This run uses the ASAP7 PDK with modified .lib files. The gates' delay, capacitance and power values were changed, so the results differ from those of the original ASAP7. The other PDK files (.lef, .gds, wire RC) are unchanged.

File: src/rtl/barrel_pkg.sv
`default_nettype none
// ============================================================================
//  Package     : barrel_pkg
//  Description : Shared constants and helpers for the barrel shift/multiply
//                datapath library (left-shift multiplier, right-shift divider).
//                  c_default_width   : default operand width
//                  c_default_shift_w : default shift-amount width
//                  sat_value()       : saturation pattern for a given sign
//  Revision    : 1.0  initial release
// ============================================================================
package barrel_pkg;

   localparam int c_default_width   = 8;
   localparam int c_default_shift_w = 3;

   // Widest operand sat_value() can describe; callers truncate to their width.
   localparam int c_sat_max_w       = 64;

   // Two's complement clamp value: sign=1 -> most negative, sign=0 -> most
   // positive.  Bits at or above 'width' are zero.
   function automatic logic [c_sat_max_w-1:0] sat_value(input logic sign,
                                                        input int   width);
      logic [c_sat_max_w-1:0] sat;
      sat = '0;
      for (int i = 0; i < c_sat_max_w; i++) begin
         if (i < width) begin
            sat[i] = (i == width - 1) ? sign : ~sign;
         end
      end
      return sat;
   endfunction

endpackage
`default_nettype wire

File: src/rtl/barrel_shl_stage.sv
`default_nettype none
// ============================================================================
//  Module      : barrel_shl_stage
//  Description : One registered stage of the logarithmic left shifter.
//                Shifts left by AMT (zero fill) when its shift bit is set,
//                accumulates signed overflow, and applies valid/ready
//                handshaking with a one-entry register.
//  Ports       : clk, rst                 clock, async active-high reset
//                prev_valid/data/shift/
//                sign/ovf                 item from the upstream stage
//                next_ready               downstream stage can take an item
//                valid/data/shift/sign/ovf  registered item of this stage
//  Revision    : 1.0  initial release
// ============================================================================
module barrel_shl_stage
   import barrel_pkg::*;
#(
   parameter int WIDTH   = c_default_width,
   parameter int SHIFT_W = c_default_shift_w,
   parameter int AMT     = 1
) (
   input  logic               clk,
   input  logic               rst,
   input  logic               prev_valid,
   input  logic [WIDTH-1:0]   prev_data,
   input  logic [SHIFT_W-1:0] prev_shift,
   input  logic               prev_sign,
   input  logic               prev_ovf,
   input  logic               next_ready,
   output logic               valid,
   output logic [WIDTH-1:0]   data,
   output logic [SHIFT_W-1:0] shift,
   output logic               sign,
   output logic               ovf
);

   // AMT is always a power of two; this is the shift bit it serves.
   localparam int BIT = $clog2(AMT);

   logic               r_valid;
   logic [WIDTH-1:0]   r_data;
   logic [SHIFT_W-1:0] r_shift;
   logic               r_sign;
   logic               r_ovf;

   logic               w_ready;
   logic [WIDTH-1:0]   w_shifted;
   logic               w_lost;

   assign w_ready = ~r_valid | next_ready;

   // The item stays representable only if the AMT bits shifted out and the
   // new MSB all equal the original sign, i.e. the top AMT+1 bits are sign.
   generate
      if (AMT < WIDTH) begin : g_partial
         assign w_shifted = prev_data << AMT;
         assign w_lost    = (prev_data[WIDTH-1 -: AMT+1] != {(AMT+1){prev_sign}});
      end else begin : g_full
         // Everything leaves the word and the new MSB is a zero fill bit.
         assign w_shifted = '0;
         assign w_lost    = (prev_data != {WIDTH{prev_sign}}) | prev_sign;
      end
   endgenerate

   always_ff @(posedge clk or posedge rst) begin
      if (rst) begin
         r_valid <= 1'b0;
         r_data  <= '0;
         r_shift <= '0;
         r_sign  <= 1'b0;
         r_ovf   <= 1'b0;
      end else if (w_ready) begin
         r_valid <= prev_valid;
         if (prev_valid) begin
            r_shift <= prev_shift;
            r_sign  <= prev_sign;
            if (prev_shift[BIT]) begin
               r_data <= w_shifted;
               r_ovf  <= prev_ovf | w_lost;
            end else begin
               r_data <= prev_data;
               r_ovf  <= prev_ovf;
            end
         end
      end
   end

   assign valid = r_valid;
   assign data  = r_data;
   assign shift = r_shift;
   assign sign  = r_sign;
   assign ovf   = r_ovf;

endmodule
`default_nettype wire

File: src/rtl/barrel_multiplier_u2.sv
`default_nettype none
// ============================================================================
//  Module      : barrel_multiplier_u2
//  Description : Signed multiply by 2^shift_n (arithmetic left shift) built
//                as a SHIFT_W-deep logarithmic shifter, one register per
//                shift bit, with per-item overflow and optional saturation.
//  Ports       : clk        rising-edge clock
//                rst        asynchronous active-high reset
//                in_valid   operand valid
//                in_ready   operand accepted when in_valid & in_ready
//                in         signed operand
//                shift_n    left-shift amount, travels with the operand
//                out_valid  result valid
//                out_ready  result consumed when out_valid & out_ready
//                out        signed result (saturated or wrapped)
//                ovf        overflow flag for the item on out
//  Revision    : 1.0  initial release
// ============================================================================
module barrel_multiplier_u2
   import barrel_pkg::*;
#(
   parameter int WIDTH    = c_default_width,
   parameter int SHIFT_W  = c_default_shift_w,
   parameter int SATURATE = 1
) (
   input  logic               clk,
   input  logic               rst,
   input  logic               in_valid,
   output logic               in_ready,
   input  logic [WIDTH-1:0]   in,
   input  logic [SHIFT_W-1:0] shift_n,
   output logic               out_valid,
   input  logic               out_ready,
   output logic [WIDTH-1:0]   out,
   output logic               ovf
);

   // Index 0 is the input port; index k+1 is the register of stage k.
   logic [SHIFT_W:0]   w_valid;
   logic [SHIFT_W:0]   w_sign;
   logic [SHIFT_W:0]   w_ovf;
   logic [WIDTH-1:0]   w_data  [0:SHIFT_W];
   logic [SHIFT_W-1:0] w_shift [0:SHIFT_W];

   logic [WIDTH-1:0]   w_sat;
   logic               w_unused_shift;

   assign w_valid[0] = in_valid;
   assign w_data[0]  = in;
   assign w_shift[0] = shift_n;
   assign w_sign[0]  = in[WIDTH-1];
   assign w_ovf[0]   = 1'b0;

   // The ready chain ready_k = ~valid_k | ready_{k+1} unrolls to: a stage
   // can move if the output is ready or any later stage holds a bubble.
   // Written in closed form so it depends only on registered valids.
   assign in_ready = out_ready | ~(&w_valid[SHIFT_W:1]);

   generate
      for (genvar k = 0; k < SHIFT_W; k++) begin : g_stage
         logic w_next_ready;

         if (k == SHIFT_W - 1) begin : g_last
            assign w_next_ready = out_ready;
         end else begin : g_mid
            assign w_next_ready = out_ready | ~(&w_valid[SHIFT_W:k+2]);
         end

         barrel_shl_stage #(
            .WIDTH   (WIDTH),
            .SHIFT_W (SHIFT_W),
            .AMT     (2**k)
         ) u_stage (
            .clk        (clk),
            .rst        (rst),
            .prev_valid (w_valid[k]),
            .prev_data  (w_data[k]),
            .prev_shift (w_shift[k]),
            .prev_sign  (w_sign[k]),
            .prev_ovf   (w_ovf[k]),
            .next_ready (w_next_ready),
            .valid      (w_valid[k+1]),
            .data       (w_data[k+1]),
            .shift      (w_shift[k+1]),
            .sign       (w_sign[k+1]),
            .ovf        (w_ovf[k+1])
         );
      end
   endgenerate

   // All shift bits are consumed by the time an item leaves the last stage.
   assign w_unused_shift = ^w_shift[SHIFT_W];

   assign w_sat     = WIDTH'(sat_value(w_sign[SHIFT_W], WIDTH));
   assign out_valid = w_valid[SHIFT_W];
   assign ovf       = w_ovf[SHIFT_W];
   assign out       = ((SATURATE != 0) && w_ovf[SHIFT_W]) ? w_sat : w_data[SHIFT_W];

endmodule
`default_nettype wire

File: config.mk
export PLATFORM = asap7
export DESIGN_NAME = barrel_multiplier_u2
export DESIGN_NICKNAME = d
export VERILOG_FILES = /design/src/rtl/barrel_pkg.sv /design/src/rtl/barrel_shl_stage.sv /design/src/rtl/barrel_multiplier_u2.sv
export SDC_FILE = /design/constraint.sdc
export NUM_CORES = 1
export LEC_CHECK = 0
export BUFFER_PORTS_ARGS = -buffer_cell BUFx4_ASAP7_75t_R
export CORE_ASPECT_RATIO = 1.4
export CORE_MARGIN = 1
export CORE_UTILIZATION = 33
export CORNER = TC
export CTS_BUF_LIST = BUFx8_ASAP7_75t_R
export DETAILED_ROUTE_END_ITERATION = 10
export HOLD_SLACK_MARGIN = 15.0
export PLACE_DENSITY_LB_ADDON = 0.1
export SETUP_SLACK_MARGIN = 2.0
export SLEW_MARGIN = 10
export SYNTH_ARGS = -nofsm -noshare
export SYNTH_HDL_FRONTEND = slang
export SYNTH_SLANG_ARGS = --single-unit
export TC_NLDM_LIB_FILES = /design/modified/asap7sc7p5t_AO_RVT_TT_nldm_211120.lib /design/modified/asap7sc7p5t_INVBUF_RVT_TT_nldm_220122.lib /design/modified/asap7sc7p5t_OA_RVT_TT_nldm_211120.lib /design/modified/asap7sc7p5t_SIMPLE_RVT_TT_nldm_211120.lib /design/modified/asap7sc7p5t_SEQ_RVT_TT_nldm_220123.lib
File: constraint.sdc
# times in ps, capacitances in fF
create_clock -name clk -period 220 [get_ports clk]
set_input_delay 44 -clock clk [delete_from_list [all_inputs] [get_ports clk]]
set_output_delay 44 -clock clk [all_outputs]
set_load 10 [all_outputs]
File: asap7_excerpts/config.mk
# Some lines of asap7/config.mk
# The design's config.mk overrides what is set with ?=.
export DONT_USE_CELLS          = *x1p*_ASAP7* *xp*_ASAP7*
export DONT_USE_CELLS          += SDF* ICG*
export IO_PLACER_H             ?= M4
export IO_PLACER_V             ?= M5
export MIN_ROUTING_LAYER       ?= M2
export MIN_CLK_ROUTING_LAYER   ?= M4
export MAX_ROUTING_LAYER       ?= M7
File: asap7_excerpts/tech.lef
# Some lines of asap7/lef/asap7_tech_1x_201209.lef
LAYER M1
  TYPE ROUTING ;
  DIRECTION VERTICAL ;
  PITCH 0.036 ;
  WIDTH 0.018 ;
END M1
LAYER M2
  TYPE ROUTING ;
  DIRECTION HORIZONTAL ;
  WIDTH 0.018 ;
  PITCH 0.045 0.036 ;
END M2
LAYER M3
  TYPE ROUTING ;
  DIRECTION VERTICAL ;
  PITCH 0.036 ;
  WIDTH 0.018 ;
END M3
LAYER M4
  TYPE ROUTING ;
  DIRECTION HORIZONTAL ;
  PITCH 0.048 ;
  WIDTH 0.024 ;
END M4
LAYER M5
  TYPE ROUTING ;
  DIRECTION VERTICAL ;
  PITCH 0.048 ;
  WIDTH 0.024 ;
END M5
LAYER M6
  TYPE ROUTING ;
  DIRECTION HORIZONTAL ;
  PITCH 0.064 ;
  WIDTH 0.032 ;
END M6
LAYER M7
  TYPE ROUTING ;
  DIRECTION VERTICAL ;
  PITCH 0.064 ;
  WIDTH 0.032 ;
  TYPE ROUTING ;
  DIRECTION VERTICAL ;
END M7
# Some lines of asap7/lef/asap7sc7p5t_28_R_1x_220121a.lef
SITE asap7sc7p5t
  CLASS CORE ;
  SIZE 0.054 BY 0.270 ;
END asap7sc7p5t
File: asap7_excerpts/setRC.tcl
# Some lines of asap7/setRC.tcl
# kohm/um and fF/um, for estimates until the routed wires are extracted.
set_layer_rc -layer M2 -resistance 4.62311E-02 -capacitance 1.84542E-01
set_layer_rc -layer M3 -resistance 3.63251E-02 -capacitance 1.53955E-01
set_layer_rc -layer M4 -resistance 2.03083E-02 -capacitance 1.89434E-01
set_layer_rc -layer M5 -resistance 1.93005E-02 -capacitance 1.71593E-01
set_layer_rc -layer M6 -resistance 1.18619E-02 -capacitance 1.76146E-01
set_layer_rc -layer M7 -resistance 1.25311E-02 -capacitance 1.47030E-01
set_wire_rc -signal -resistance 3.23151E-02 -capacitance 1.73323E-01
set_wire_rc -clock -resistance 5.13971E-02 -capacitance 1.44549E-01
File: asap7_excerpts/modified/cells.lib
/* Modified .lib (not the original ASAP7 values) */
/* Excerpt of the modified library that the flow read. It holds, for a selection of cell families,
   the type with the most instances after synthesis of run 1. It also covers part of the worst setup
   path after layout of run 1. Some of that path's arcs have their delay table, with only the index
   points near the path's slews and loads. Of an arc's conditions, only those that set its delay on
   the path are kept. The other tables are samples, cut to their first index points. Units and
   nominal conditions, the same in each file, are given once. Everything else is left out. */
/* /design/modified/asap7sc7p5t_AO_RVT_TT_nldm_211120.lib (modified) */
library (asap7sc7p5t_AO_RVT_TT_nldm_211120) {
  delay_model : table_lookup;
  capacitive_load_unit (1,ff);
  leakage_power_unit : "1pW";
  time_unit : "1ps";
  voltage_unit : "1V";
  nom_voltage : 0.7;
  lu_table_template (delay_template_7x7_x1) {
    variable_1 : input_net_transition;
    variable_2 : total_output_net_capacitance;
  }
  power_lut_template (power_template_7x7_x1) {
    variable_1 : input_transition_time;
    variable_2 : total_output_net_capacitance;
  }
  cell (AO21x1_ASAP7_75t_R) {
    area : 0.08748;
    leakage_power () {
      value : 182;
    }
    pin (Y) {
      direction : output;
      function : "(A1 * A2) + (B)";
      timing () {
        related_pin : "B";
        timing_sense : positive_unate;
        timing_type : combinational;
        when : "(!A1 * A2)";
        cell_fall (delay_template_7x7_x1) {
          index_1 ("10, 20");
          index_2 ("0.72, 1.44, 2.88");
          values ( \
            "19.4114, 22.0967, 26.7286", \
            "21.6633, 24.3308, 28.9703" \
          );
        }
      }
      internal_power () {
        related_pin : "B";
        when : "(!A1 * !A2)";
        rise_power (power_template_7x7_x1) {
          index_1 ("5, 10");
          index_2 ("0.72, 1.44");
          values ( \
            "0.0636754, 0.0662294", \
            "0.0610546, 0.0634643" \
          );
        }
      }
    }
    pin (A1) {
      direction : input;
      capacitance : 0.733953;
      rise_capacitance : 0.733953;
      fall_capacitance : 0.722672;
    }
    pin (A2) {
      direction : input;
      capacitance : 0.752426;
      rise_capacitance : 0.752426;
      fall_capacitance : 0.751885;
    }
    pin (B) {
      direction : input;
      capacitance : 0.753373;
      rise_capacitance : 0.745153;
      fall_capacitance : 0.753373;
    }
  }
}
/* /design/modified/asap7sc7p5t_INVBUF_RVT_TT_nldm_220122.lib (modified) */
library (asap7sc7p5t_INVBUF_RVT_TT_nldm_211120) {
  lu_table_template (delay_template_7x7_x1) {
    variable_1 : input_net_transition;
    variable_2 : total_output_net_capacitance;
  }
  cell (BUFx2_ASAP7_75t_R) {
    area : 0.0729;
    leakage_power () {
      value : 160.983;
    }
    pin (Y) {
      direction : output;
      function : "A";
    }
    pin (A) {
      direction : input;
      capacitance : 0.560993;
      rise_capacitance : 0.560993;
      fall_capacitance : 0.560941;
    }
  }
  cell (BUFx4_ASAP7_75t_R) {
    area : 0.10206;
    pin (Y) {
      direction : output;
      function : "A";
      timing () {
        related_pin : "A";
        timing_sense : positive_unate;
        timing_type : combinational;
        cell_fall (delay_template_7x7_x1) {
          index_1 ("5, 10");
          index_2 ("5.76, 11.52");
          values ( \
            "17.9284, 21.4915", \
            "18.9116, 22.4752" \
          );
        }
      }
    }
    pin (A) {
      direction : input;
      capacitance : 0.565689;
      rise_capacitance : 0.565689;
      fall_capacitance : 0.565524;
    }
  }
  cell (INVx1_ASAP7_75t_R) {
    area : 0.04374;
    leakage_power () {
      value : 67.018;
    }
    pin (Y) {
      direction : output;
      function : "!A";
      timing () {
        related_pin : "A";
        timing_sense : negative_unate;
        timing_type : combinational;
        cell_fall (delay_template_7x7_x1) {
          index_1 ("20, 40");
          index_2 ("0.72, 1.44, 2.88");
          values ( \
            "7.98382, 10.5657, 14.5373", \
            "10.4825, 14.0799, 19.4207" \
          );
        }
      }
    }
    pin (A) {
      direction : input;
      capacitance : 0.644725;
      rise_capacitance : 0.644725;
      fall_capacitance : 0.644433;
    }
  }
}
/* /design/modified/asap7sc7p5t_OA_RVT_TT_nldm_211120.lib (modified) */
library (asap7sc7p5t_OA_RVT_TT_nldm_211120) {
  lu_table_template (delay_template_7x7_x1) {
    variable_1 : input_net_transition;
    variable_2 : total_output_net_capacitance;
  }
  power_lut_template (power_template_7x7_x1) {
    variable_1 : input_transition_time;
    variable_2 : total_output_net_capacitance;
  }
  cell (OA21x2_ASAP7_75t_R) {
    area : 0.10206;
    leakage_power () {
      value : 149.37;
    }
    pin (Y) {
      direction : output;
      function : "(A1 * B) + (A2 * B)";
      timing () {
        related_pin : "A1";
        timing_sense : positive_unate;
        timing_type : combinational;
        cell_rise (delay_template_7x7_x1) {
          index_1 ("5, 10, 20");
          index_2 ("1.44, 2.88, 5.76");
          values ( \
            "14.0934, 16.5575, 20.8344", \
            "15.1096, 17.572, 21.8436", \
            "17.3214, 19.7464, 24.0255" \
          );
        }
      }
      internal_power () {
        related_pin : "B";
        when : "(!A1 * A2)";
        rise_power (power_template_7x7_x1) {
          index_1 ("5, 10, 20");
          index_2 ("1.44, 2.88");
          values ( \
            "0.101263, 0.106156", \
            "0.0991041, 0.10385", \
            "0.0966644, 0.0988616" \
          );
        }
      }
    }
    pin (A1) {
      direction : input;
      capacitance : 0.615699;
      rise_capacitance : 0.607331;
      fall_capacitance : 0.615699;
    }
    pin (A2) {
      direction : input;
      capacitance : 0.649229;
      rise_capacitance : 0.648156;
      fall_capacitance : 0.649229;
    }
    pin (B) {
      direction : input;
      capacitance : 0.635646;
      rise_capacitance : 0.635646;
      fall_capacitance : 0.627273;
    }
  }
}
/* /design/modified/asap7sc7p5t_SIMPLE_RVT_TT_nldm_211120.lib (modified) */
library (asap7sc7p5t_SIMPLE_RVT_TT_nldm_211120) {
  lu_table_template (delay_template_7x7_x1) {
    variable_1 : input_net_transition;
    variable_2 : total_output_net_capacitance;
  }
  cell (AND2x2_ASAP7_75t_R) {
    area : 0.08748;
    leakage_power () {
      value : 185.735;
    }
    pin (Y) {
      direction : output;
      function : "(A * B)";
      timing () {
        related_pin : "B";
        timing_sense : positive_unate;
        timing_type : combinational;
        cell_fall (delay_template_7x7_x1) {
          index_1 ("10, 20, 40");
          index_2 ("2.88, 5.76, 11.52");
          values ( \
            "14.2857, 17.4627, 23.2885", \
            "16.4783, 19.6641, 25.4619", \
            "20.4188, 23.5947, 29.4386" \
          );
        }
      }
    }
    pin (A) {
      direction : input;
      capacitance : 0.565491;
      rise_capacitance : 0.565491;
      fall_capacitance : 0.550021;
    }
    pin (B) {
      direction : input;
      capacitance : 0.615797;
      rise_capacitance : 0.615449;
      fall_capacitance : 0.615797;
    }
  }
  cell (NAND2x1_ASAP7_75t_R) {
    area : 0.08748;
    leakage_power () {
      value : 93.0602;
    }
    pin (Y) {
      direction : output;
      function : "(!A) + (!B)";
      timing () {
        related_pin : "A";
        timing_sense : negative_unate;
        timing_type : combinational;
        cell_rise (delay_template_7x7_x1) {
          index_1 ("5, 10");
          index_2 ("0.72, 1.44");
          values ( \
            "10.2733, 13.2079", \
            "11.9716, 15.0025" \
          );
        }
      }
    }
    pin (A) {
      direction : input;
      capacitance : 1.23773;
      rise_capacitance : 1.23773;
      fall_capacitance : 1.19246;
    }
    pin (B) {
      direction : input;
      capacitance : 1.23791;
      rise_capacitance : 1.23605;
      fall_capacitance : 1.23791;
    }
  }
  cell (NOR2x1_ASAP7_75t_R) {
    area : 0.08748;
    leakage_power () {
      value : 118.17;
    }
    pin (Y) {
      direction : output;
      function : "(!A * !B)";
      timing () {
        related_pin : "A";
        timing_sense : negative_unate;
        timing_type : combinational;
        cell_rise (delay_template_7x7_x1) {
          index_1 ("5, 10, 20");
          index_2 ("0.72, 1.44, 2.88");
          values ( \
            "9.49606, 12.3667, 18.0219", \
            "11.0345, 13.9278, 19.6124", \
            "13.4771, 16.6966, 22.4117" \
          );
        }
      }
    }
    pin (A) {
      direction : input;
      capacitance : 1.2517;
      rise_capacitance : 1.20468;
      fall_capacitance : 1.2517;
    }
    pin (B) {
      direction : input;
      capacitance : 1.27147;
      rise_capacitance : 1.27147;
      fall_capacitance : 1.26839;
    }
  }
  cell (OR4x1_ASAP7_75t_R) {
    area : 0.10206;
    leakage_power () {
      value : 73.7263;
    }
    pin (Y) {
      direction : output;
      function : "(A) + (B) + (C) + (D)";
      timing () {
        related_pin : "A";
        timing_sense : positive_unate;
        timing_type : combinational;
        cell_rise (delay_template_7x7_x1) {
          index_1 ("5, 10, 20");
          index_2 ("0.72, 1.44");
          values ( \
            "11.2021, 13.7466", \
            "12.6089, 15.1414", \
            "15.0282, 17.5622" \
          );
        }
      }
    }
    pin (A) {
      direction : input;
      capacitance : 0.71541;
      rise_capacitance : 0.71541;
      fall_capacitance : 0.710998;
    }
    pin (B) {
      direction : input;
      capacitance : 0.662226;
      rise_capacitance : 0.649289;
      fall_capacitance : 0.662226;
    }
    pin (C) {
      direction : input;
      capacitance : 0.657332;
      rise_capacitance : 0.644435;
      fall_capacitance : 0.657332;
    }
    pin (D) {
      direction : input;
      capacitance : 0.680678;
      rise_capacitance : 0.66575;
      fall_capacitance : 0.680678;
    }
  }
  cell (TIEHIx1_ASAP7_75t_R) {
    area : 0.04374;
    leakage_power () {
      value : 0.806686;
    }
    pin (H) {
      direction : output;
      function : "1";
    }
  }
  cell (XOR2x2_ASAP7_75t_R) {
    area : 0.16038;
    leakage_power () {
      value : 366.121;
    }
    pin (Y) {
      direction : output;
      function : "(A * !B) + (!A * B)";
      timing () {
        related_pin : "A";
        timing_sense : positive_unate;
        timing_type : combinational;
        when : "!B";
        cell_rise (delay_template_7x7_x1) {
          index_1 ("5, 10");
          index_2 ("1.44, 2.88, 5.76");
          values ( \
            "13.8864, 16.2415, 20.2777", \
            "14.6136, 16.967, 21.0032" \
          );
        }
      }
    }
    pin (A) {
      direction : input;
      capacitance : 1.08659;
      rise_capacitance : 0.990193;
      fall_capacitance : 1.08659;
    }
    pin (B) {
      direction : input;
      capacitance : 1.147;
      rise_capacitance : 1.147;
      fall_capacitance : 1.13792;
    }
  }
}
/* /design/modified/asap7sc7p5t_SEQ_RVT_TT_nldm_220123.lib (modified) */
library (asap7sc7p5t_SEQ_RVT_TT_nldm_220123) {
  lu_table_template (delay_template_7x7) {
    variable_1 : input_net_transition;
    variable_2 : total_output_net_capacitance;
  }
  power_lut_template (passive_power_template_7x1) {
    variable_1 : input_transition_time;
  }
  cell (DFFASRHQNx1_ASAP7_75t_R) {
    area : 0.37908;
    leakage_power () {
      value : 357.808;
    }
    pin (QN) {
      direction : output;
      function : "IQN";
      timing () {
        related_pin : "CLK";
        timing_sense : non_unate;
        timing_type : rising_edge;
        cell_rise (delay_template_7x7) {
          index_1 ("5, 10");
          index_2 ("2.88, 5.76, 11.52");
          values ( \
            "43.5511, 53.0028, 69.2693", \
            "44.7094, 54.1617, 70.4284" \
          );
        }
      }
    }
    pin (CLK) {
      direction : input;
      capacitance : 0.620285;
      rise_capacitance : 0.620285;
      fall_capacitance : 0.617869;
      internal_power () {
        when : "(!D * !RESETN * !SETN * !QN)";
        rise_power (passive_power_template_7x1) {
          index_1 ("5, 10, 20");
          values ( \
            "0.229632, 0.227133, 0.222936" \
          );
        }
      }
    }
    pin (D) {
      direction : input;
      capacitance : 0.75265;
      rise_capacitance : 0.75265;
      fall_capacitance : 0.748732;
    }
    pin (RESETN) {
      direction : input;
      capacitance : 0.991319;
      rise_capacitance : 0.991319;
      fall_capacitance : 0.988014;
    }
    pin (SETN) {
      direction : input;
      capacitance : 1.44646;
      rise_capacitance : 1.4435;
      fall_capacitance : 1.44646;
    }
    ff (IQN,IQNN) {
      clear : "!SETN";
      clocked_on : "CLK";
      next_state : "!D";
      preset : "!RESETN";
    }
  }
}
(results with the modified .lib)
# After elaboration in Yosys (flattened, before gate mapping)
# Cells that the tools add are included.
# classes
mux	7
n_bitwise	13
n_reduce_logical	5
eq_ne	3
# op_table
cell	n
8-bit 2-to-1 mux	4
2-bit AND reduction	4
1-bit OR	7
1-bit inverter	6
5-bit inequality test	1
1-bit 2-to-1 mux	3
3-bit inequality test	1
3-bit AND reduction	1
1-bit inequality test	1
# totals
elab_cells	42
register_bits	39

# Longest topological paths before layout
# Gate-level depths: netlist of run 1.
# logic_depth
word_depth	5
mapped_depth	5
depth_no_buf	3

# Modules after synthesis
# Synthesis of run 1 repeated with hierarchy kept, for this count alone.
# unflattened
hier_cells	260
hier_area_um2	34.103
# modules_own_cells
module	area_per_inst_um2	cells_per_inst	seq_area_each_um2	instances
barrel_shl_stage at g_stage[0].u_stage	11.125	82	5.307	1
barrel_shl_stage at g_stage[1].u_stage	10.673	80	5.307	1
barrel_shl_stage at g_stage[2].u_stage	10.570	80	5.307	1
barrel_multiplier_u2	1.735	18	0.000	1

# Least setup slack after synthesis of run 1
# OpenSTA, ideal clock, no wires.
# synth_path
path_kind	flip-flop to output port
startpoint	reg g_stage[2].u_stage.r_ovf
endpoint	out out[0]
arrival_ps	173.2
setup_slack_ps	2.8
stages_incl_launch_ff	5
path_cell_list	DFFASRHQNx1 > BUFx2 > INVx1 > AND2x2 > AO21x1
# synth_between
elab_chain_len	1
# synth_rtl
element	line	text
start, declared	barrel_shl_stage.sv:44	logic r_ovf;
start signal, assigned	barrel_shl_stage.sv:79	r_ovf <= prev_ovf | w_lost;
start signal, assigned	barrel_shl_stage.sv:82	r_ovf <= prev_ovf;
8-bit 2-to-1 mux	barrel_multiplier_u2.sv:97	assign out = ((SATURATE != 0) && w_ovf[SHIFT_W]) ? w_sat : w_data[SHIFT_W];
end, declared	barrel_multiplier_u2.sv:34	output logic [WIDTH-1:0] out,
# No other way between the ends.

# Worst setup path in the final report of run 1
# layout_path
startpoint	reg g_stage[2].u_stage.r_ovf
endpoint	out out[2]
# The elaborated chain is that of the path after synthesis.

# Use of the excerpt's cells after synthesis of run 1
# synth_cell_usage
cell_type	n	area_um2
AO21x1	41	3.587
DFFASRHQNx1	36	13.647
INVx1	26	1.137
AND2x2	18	1.575
OA21x2	17	1.735
BUFx2	9	0.656
NAND2x1	6	0.525
OR4x1	4	0.408
NOR2x1	3	0.262
XOR2x2	1	0.160
TIEHIx1	1	0.044
other types (17)	46	5.497
total	208	29.233

# Slew, load and delay along the final worst setup path of run 1
# With extracted wires. A load is pins plus wire; the timer also models wire resistance, so a delay can differ from the table's value at that load.
# layout_path_start
path_kind	flip-flop to output port
launch_clock_arrival_ps	28.0
# layout_arcs
cell_type	arc	edge_in_out	input_wire_delay_ps	input_slew_ps	load_fF	arc_delay_ps	t_out_ps
DFFASRHQNx1	CLK -> QN	rise -> rise	0.0	9.9	4.01	48.3	76.3
INVx1	A -> Y	rise -> fall	0.2	33.7	2.04	14.9	91.4
AND2x2	B -> Y	fall -> fall	0.1	17.5	5.39	18.3	109.9
AO21x1	B -> Y	fall -> fall	1.0	14.9	0.59	20.0	130.8
BUFx4	A -> Y	fall -> fall	0.0	7.8	10.13	20.6	151.5
# layout_capture
arrival_ps	152.5
required_ps	176.0
setup_slack_ps	23.5

(results with the modified .lib)
==> results.toml, run 1 <==
[route]
ant_nets = 0
via_per_inst = 5.209
highest_layer = "M5"
wirelength_um = 476
wl_per_cell_um = 1.345
wl_m4_um = 33
drc = 0
drtIter0Drc = 40
wl_m2_um = 153
wl_m3_um = 274
first_pass_iters = 4
dr_total_vias = 1844

[die]
dieArea_um2 = 130.8
fp.coreArea_um2 = 85.15
die_y_um = 13.14
initial_core_util = 0.3433
rows = 40
die_w_um = 9.954
ioPinCount = 26

[power_and_ir_drop]
ir_drop_mv = 3.258
p_total_mw = 0.6480
power_frac_clock = 0.207
power_density_mw_per_mm2 = 17750
leakagePower_nw = 29.55
power.net_switching_mw = 0.3164
sw_frac_of_total = 0.4883
seq_power_share = 0.366
pwr-share-comb = 0.428
internal_power_mw = 0.3315

[clocking]
tritoncts = "done"
cts_resized = 0
path_clk_slew_ps = 10
cts_root_buf = "BUFx8"
cts_buffers = 5
holdBufCountCts = 0
postCtsSetupBuffers = 0
clock-sinks = 36
htreeDepth = 2
clockBufferDepth = 2
insertion_delay_ps = 29

[global_route]
overflow = 0
grt_util_all_layers = 0.04958
grt_max_degree = 37
grt_pass1_vias = 1900
grt_pass1_wl_um = 849

[final_layout]
layout.nets = 289
areaGrowthSynthToFinish_pct = 24.89
n_antenna_cell = 0
final_util = 0.4288
design_area_um2 = 36.51
finalNonFillerCells = 354
drive_above_1_share = 0.3285

[synthesis]
synth.distinct_cells = 28
synth_compound_area_frac = 0.2923
synth_comb_area_leader = "compound AO/OA/AOI/OAI gates"
syn_inst = 208
synth-xor-area-share = 0.005486
synth_area_um2 = 29.23
synth-seq-cells = 36
ys_warn_count = 1
synth-simple-area-share = 0.1546
synthAdderAreaFrac = 0
synth_seq_area_share = 0.4668
syn_avg_cell_area_um2 = 0.1405

[sta]
hold_ws_ps = 26.85
post-route-min-period_ps = 196.5
finalSetupViolations = 0
period_share = 0.8930
hold_viol_final = 0
timing.fmax_ghz = 5.090
slew_violations = 0
fin_skew_ps = 1.717
relSlewSlack = 0.7401
rsz0062_at_grt = "no"
final.setup.worst_slack_ps = 23.54
setup_tns_ps = 0
worstMarginPinSlew_ps = 83.16

[hold_path]
whs_path_depth = 2
hp-class = "input pin to register"
hold_start = "out_ready"
holdPathEnd = "g_stage[2].u_stage.valid"

[critical_path]
worstPathMaxFanout = 5
r2r_setup_slack_ps = 55
path_class = "register to primary output"
ff2ff_path_depth = 3
required_ps = 176
crit_arrival_ps = 152
cp-start-kind = "register"
crit_path_start = "g_stage[2].u_stage.ovf"
reg2reg_from = "g_stage[0].u_stage.valid"
rr_endpoint = "g_stage[0].u_stage.ovf"
endpoint_kind = "primary output"

[placement]
routabilityCongestion = 0.5197
hpwl_um = 395.3
placed_cell_area_um2 = 35.52
place_inst = 347
port_buffers = 25
place_ws_ps = 36.34

[status]
outcome = "finished, final reports clean"

[run]
drv_cap = 0
-- logic make-up after synthesis --
logic type      Yosys count
compound gates           84
simple gates             47
buf+inv                  39
flops                    36
xor+xnor                  1
other cells               1
-- per-layer routing --
layer	vias to the layer above	GRT usage
M7	-	0
M1	793	-
M4	12	0.02031
M2	992	0.08558
M6	0	0
M5	0	0.02036
M3	47	0.1131
-- how the worst max path moves through the flow --
stage	to	cells past startpoint
CTS	out[2]	4
global placement	g_stage[0].u_stage.ovf	4
global route	out[2]	4
floorplan	out[0]	4
finish	out[2]	4
detailed placement	g_stage[0].u_stage.ovf	4
-- area by class of cell --
type / count / area, um^2
fillers: 484 / 48.64
flip-flops and latches: 36 / 13.65
multi-input cells: 132 / 13.22
repair buffers: 37 / 3.601
well taps: 80 / 2.333
tie cells: 36 / 1.575
inverters: 26 / 1.137
clock buffers: 5 / 0.8748
clock inverters: 2 / 0.1166
-- synthesized netlist by cell type, drive strengths merged --
| library cell | count | area, um^2 |
|---|---|---|
| AND3 | 2 | 0.1750 |
| AO21 | 42 | 3.689 |
| OA33 | 1 | 0.1458 |
| AO221 | 1 | 0.1458 |
| OAI21 | 11 | 1.283 |
| INV | 26 | 1.137 |
| NOR3 | 1 | 0.1604 |
| OA21 | 17 | 1.735 |
| TIEHI | 1 | 0.04374 |
| AND4 | 5 | 0.5103 |
| AOI21 | 10 | 1.166 |
| NOR2 | 5 | 0.5540 |
| DFFASRHQN | 36 | 13.65 |
| XOR2 | 1 | 0.1604 |
| AOI22 | 1 | 0.1458 |
| AO211 | 1 | 0.2333 |
| BUF | 13 | 1.181 |
| NAND2 | 7 | 0.6707 |
| OR4 | 5 | 0.5249 |
| OR2 | 3 | 0.2624 |
| OR3 | 1 | 0.08748 |
| AND2 | 18 | 1.575 |
-- flip-flops by register name (all words and copies together) (netlist names) --
name,cells
g_stage.u_stage.data,24
g_stage.u_stage.ovf,3
g_stage.u_stage.shift,3
g_stage.u_stage.sign,3
g_stage.u_stage.valid,3
-- power groups by stage --
| stage | Combinational, mW | Clock, mW | Sequential, mW |
|---|---|---|---|
| after floorplan | 0.238 | 0 | 0.231 |
| after global placement | 0.279 | 0 | 0.240 |
| after detailed placement | 0.280 | 0 | 0.241 |
| after CTS | 0.280 | 0.137 | 0.238 |
| after global routing | 0.292 | 0.143 | 0.241 |
| final | 0.277 | 0.134 | 0.237 |
-- critical path, stage by stage (launching register included) --
cell and delay, ps:
DFFASRHQNx1 48, INVx1 15, AND2x2 18, AO21x1 20, BUFx4 21
-- cells in the final DEF, fill, tap and decap left out, types with 4 or more instances in the layout --
cell	netlist	layout
OR4x1	4	4
TIEHIx1	1	36
BUFx8	0	5
BUFx3	1	12
OAI21x1	11	11
DFFASRHQNx1	36	36
OA21x2	17	17
INVx1	26	26
BUFx4	0	25
AND2x2	18	18
AND4x1	5	5
AO21x1	41	41
NAND2x1	6	6
AOI21x1	10	10
(Power assumes the default switching activity.)
==> run 2, diff against run 1 <==
--- a/config.mk
+++ b/config.mk
@@ -18,5 +18,7 @@
 export SLEW_MARGIN = 10
 export SYNTH_ARGS = -nofsm -noshare
 export SYNTH_HDL_FRONTEND = slang
+export SYNTH_HIERARCHICAL = 1
+export SYNTH_MINIMUM_KEEP_SIZE = 0
 export SYNTH_SLANG_ARGS = --single-unit
 export TC_NLDM_LIB_FILES = /design/modified/asap7sc7p5t_AO_RVT_TT_nldm_211120.lib /design/modified/asap7sc7p5t_INVBUF_RVT_TT_nldm_220122.lib /design/modified/asap7sc7p5t_OA_RVT_TT_nldm_211120.lib /design/modified/asap7sc7p5t_SIMPLE_RVT_TT_nldm_211120.lib /design/modified/asap7sc7p5t_SEQ_RVT_TT_nldm_220123.lib
(results with the modified .lib)
==> results.toml, run 2 <==
[placement]
routabilityCongestion = 0.5236
placed_cell_area_um2 = 35.76
hpwl_um = 395.7
port_buffers = 25

[route]
first_pass_iters = 3
wl_m4_um = 27
ant_nets = 0
drtIter0Drc = 16
wl_m3_um = 256
wl_per_cell_um = 1.217
wl_m2_um = 158
drc = 0
dr_total_vias = 1900
wirelength_um = 460
via_per_inst = 5.026

[sta]
setup_tns_ps = 0
worstMarginPinSlew_ps = 109.5
timing.fmax_ghz = 4.953
rsz0062_at_grt = "no"
hold_ws_ps = 38.15
hold_viol_final = 0
period_share = 0.9178
slew_violations = 0
fin_skew_ps = 1.979
relSlewSlack = 0.6577
post-route-min-period_ps = 201.9
finalSetupViolations = 0

[critical_path]
endpoint_kind = "primary output"
worstPathCellList = "INVx1 -> INVx1 -> OR4x1 -> BUFx4"
worstPathMaxFanout = 5
slowest_stage = "DFFASRHQNx1"
crit_path_max_incr_delay_ps = 46
required_ps = 176
cp-start-kind = "register"
cp.depth = 4
crit_arrival_ps = 158
path_class = "register to primary output"
crit_family = "buffers and inverters"
path_common_cell = "INVx1"
ff2ff_path_depth = 6
critical_path_buf_inv_count = 3

[die]
ioPinCount = 26
rows = 41
die_y_um = 13.36
die_w_um = 10.12
dieArea_um2 = 135.1
initial_core_util = 0.3416
fp.coreArea_um2 = 89.07

[power_and_ir_drop]
power_density_mw_per_mm2 = 17780
leakagePower_nw = 27.32
ir_drop_mv = 3.474
p_total_mw = 0.6540

[final_layout]
final_cell_mix = "66 x INVx1, 36 x DFFASRHQNx1, 36 x TIEHIx1, 25 x BUFx4, 22 x NAND2x1"
fillers = 520
drive_above_1_share = 0.3074
layout.nets = 310
final_common_cell = "INVx1"
areaGrowthSynthToFinish_pct = 20.89
n_antenna_cell = 0
largest_reg_flops = 24
final_util = 0.4130
design_area_um2 = 36.79

[clocking]
htreeDepth = 2
cts_resized = 0
postCtsSetupBuffers = 0
cts_buffers = 5
path_clk_slew_ps = 10
tritoncts = "done"
clockBufferDepth = 2
clock-sinks = 36
holdBufCountCts = 0
insertion_delay_ps = 29
cts_root_buf = "BUFx8"

[hold_path]
hp-class = "input pin to register"
whs_path_depth = 2

[global_route]
grt_pass1_wl_um = 790
overflow = 0
grt_util_all_layers = 0.04635
grt_pass1_vias = 1812
grt_max_degree = 16

[run]
drv_cap = 0

[status]
outcome = "finished, final reports clean"

[synthesis]
ys_warn_count = 35
syn_inst = 236
synth_area_um2 = 30.43
syn_avg_cell_area_um2 = 0.1289
==> run 2: cell types whose count changed in the layout (fill, tap and decap cells not counted), sizes merged, moves of 6 or more <==
cell	delta
INV	+40
NAND2	+16
BUF	-7
OA211	+17
AND2	-13
OR2	+7
OAI21	-7
AO21	-30
AOI21	+6
==> run 2: cell type report <==
type	instances	area (um^2)	share of cell area
tap	82	2.391	0.06500
clock buffer	5	0.8748	0.02378
tie	37	1.618	0.04400
clock inverter	3	0.1458	0.003964
multi-input combinational	120	12.26	0.3333
sequential	36	13.65	0.3710
timing repair buffer	30	2.989	0.08125
inverter	65	2.858	0.07769
==> run 2: power breakdown <==
group	switching [mW]	internal, mW	leakage, nW
combinational	0.219	0.0836	17.7
sequential	0.0268	0.192	8.07
clock	0.0771	0.0556	1.54
==> run 2: metrics by stage <==
step	worst slack [ps]	instances
global route	13.23	378
finish	18.09	378
CTS	17.03	378
floorplan	20.29	269
detailed placement	38.68	370
global placement	40.23	370
==> run 2: path summary, 6_finish.rpt <==
kind                                                  from                          end  slack, ps
worst min register to register  g_stage[1].u_stage/data[5]   g_stage[1].u_stage/data[5]         42
max in group asynchronous                              rst   g_stage[0].u_stage/data[1]        151
min in group asynchronous                              rst     g_stage[2].u_stage/valid         44
worst min-delay path                              in_valid     g_stage[0].u_stage/valid         38
worst max register to register    g_stage[2].u_stage/valid  g_stage[0].u_stage/shift[1]         37
worst max-delay path              g_stage[0].u_stage/valid                     in_ready         18
==> run 2: per-layer routing <==
layer	vias to the layer above	global-route usage	part of all wire
M1	817	-	-
M5	0	0.02183	0.039
M6	0	0	0
M3	41	0.1041	0.56
M7	-	0	0
M4	13	0.01694	0.059
M2	1029	0.08192	0.34
==> run 3, diff against run 2 <==
--- a/config.mk
+++ b/config.mk
@@ -5,13 +5,14 @@
 export SDC_FILE = /design/constraint.sdc
 export NUM_CORES = 1
 export LEC_CHECK = 0
-export BUFFER_PORTS_ARGS = -buffer_cell BUFx4_ASAP7_75t_R
+export ABC_AREA = 1
 export CORE_ASPECT_RATIO = 1.4
 export CORE_MARGIN = 1
-export CORE_UTILIZATION = 33
+export CORE_UTILIZATION = 25
 export CORNER = TC
 export CTS_BUF_LIST = BUFx8_ASAP7_75t_R
 export DETAILED_ROUTE_END_ITERATION = 10
+export DONT_BUFFER_PORTS = 1
 export HOLD_SLACK_MARGIN = 15.0
 export PLACE_DENSITY_LB_ADDON = 0.1
 export SETUP_SLACK_MARGIN = 2.0
(results with the modified .lib)
==> results.toml, run 3 <==
[status]
outcome = "finished, final reports clean"

[power_and_ir_drop]
leakagePower_nw = 30.04
power_density_mw_per_mm2 = 21920
sw_frac_of_total = 0.5212
ir_drop_mv = 5.876
internal_power_mw = 0.3994
pwr-share-comb = 0.525
seq_power_share = 0.305
power.net_switching_mw = 0.4348
power_frac_clock = 0.170

[placement]
port_buffers = 0
place_inst = 393
hpwl_um = 484.9
routabilityCongestion = 0.5108
placed_cell_area_um2 = 36.90

[die]
die_w_um = 11.65
dieArea_um2 = 180.6
initial_core_util = 0.2561
fp.coreArea_um2 = 127.2
ioPinCount = 26
die_y_um = 15.50
rows = 49

[final_layout]
areaGrowthSynthToFinish_pct = 16.83
n_antenna_cell = 0
final_common_cell = "INVx1"
regArea_um2 = 13.65
finalNonFillerCells = 402
final_cell_mix = "66 x INVx1, 36 x DFFASRHQNx1, 36 x TIEHIx1, 34 x AND2x2, 23 x OAI21x1"
layout.nets = 318
multi_input_area_um2 = 14.01
design_area_um2 = 38.05
drive_above_1_share = 0.3257
largest_reg_flops = 24
fillers = 674

[critical_path]
path_class = "register to primary output"
required_ps = 176
cp-start-kind = "register"
endpoint_kind = "primary output"
worstPathMaxFanout = 8
crit_arrival_ps = 157

[sta]
hold_viol_final = 0
relSlewSlack = 0.6520
finalSetupViolations = 0
timing.fmax_ghz = 4.983
fin_skew_ps = 1.549
hold_ws_ps = 16.36
period_share = 0.9121
rsz0062_at_grt = "no"
slew_violations = 0
post-route-min-period_ps = 200.7
setup_tns_ps = 0
worstMarginPinSlew_ps = 111.4

[clocking]
insertion_delay_ps = 29
cts_root_buf = "BUFx8"
tritoncts = "done"
htreeDepth = 2
path_clk_slew_ps = 11
clock-sinks = 36
cts_buffers = 5
clockBufferDepth = 2

[synthesis]
synth_area_um2 = 32.57
syn_avg_cell_area_um2 = 0.1258
ys_warn_count = 35
syn_inst = 259

[run]
drv_cap = 0

[global_route]
grt_pass1_vias = 2007
grt_util_all_layers = 0.04113
grt_pass1_wl_um = 938
overflow = 0
grt_max_degree = 15

[route]
via_per_inst = 4.796
wirelength_um = 555
wl_per_cell_um = 1.381
first_pass_iters = 2
ant_nets = 0
drtIter0Drc = 10
drc = 0
dr_total_vias = 1928

[hold_path]
hp-class = "input pin to register"
==> run 3: layer usage <==
metal	vias to the layer above	GRT usage	wire, um
M1	828	-	-
M2	1040	0.06515	175
M3	48	0.09901	325
M4	12	0.01932	37
M5	0	0.01344	17
M6	0	0	0
M7	-	0	0
==> run 3: stage by stage <==
step / utilization / total power, mW / setup slack, ps
2_1_floorplan: - / 0.6358 / 12.81
3_3_place_gp: 0.2902 / 0.7008 / 45.40
3_5_place_dp: 0.2902 / 0.7025 / 44.77
4_1_cts: 0.2992 / 0.8479 / 17.71
5_1_grt: 0.2992 / 0.8747 / 11.08
6_report: 0.2992 / 0.8342 / 19.33
==> run 3: worst paths after layout <==
check / from / end / slack (ps) / cells past startpoint
min in group asynchronous: rst / g_stage[2].u_stage/valid / 28 / 1
setup / recovery: g_stage[2].u_stage/ovf / out[5] / 19 / 4
max in group asynchronous: rst / g_stage[0].u_stage/data[3] / 168 / 1
hold / removal: in[0] / g_stage[0].u_stage/data[0] / 16 / 2
hold reg to reg: g_stage[0].u_stage/data[0] / g_stage[0].u_stage/data[0] / 39 / 1
setup reg to reg: g_stage[2].u_stage/valid / g_stage[1].u_stage/ovf / 42 / 7
==> run 3: area by class of cell <==
| class | instances | area share |
|---|---|---|
| Sequential cell | 36 | 0.3586 |
| Inverter | 72 | 0.08774 |
| Clock inverter | 3 | 0.005364 |
| Multi-Input combinational cell | 139 | 0.3682 |
| Timing Repair Buffer | 12 | 0.03946 |
| Clock buffer | 5 | 0.02299 |
| Tap cell | 98 | 0.07510 |
| Tie cell | 37 | 0.04253 |
==> run 3: critical path: stages (launching register included) <==
cell	delay [ps]
DFFASRHQNx1	42
INVx1	17
NAND2x2	37
OAI21x1	15
BUFx6f	15
==> run 3: repair_timing <==
item | 4_1_cts | 5_1_grt
setup buffers | 0 | 0
hold endpoints to repair | 1 | 0
hold buffers | 1 | 0
gates resized for setup | 0 | 0
==> run 3: power by group through the flow <==
stage | registers (mW) | clock network, mW | logic (mW)
global route | 0.259 | 0.153 | 0.463
global placement | 0.258 | 0 | 0.443
finish | 0.255 | 0.142 | 0.438
floorplan | 0.254 | 0 | 0.382
detailed placement | 0.258 | 0 | 0.444
CTS | 0.256 | 0.147 | 0.445
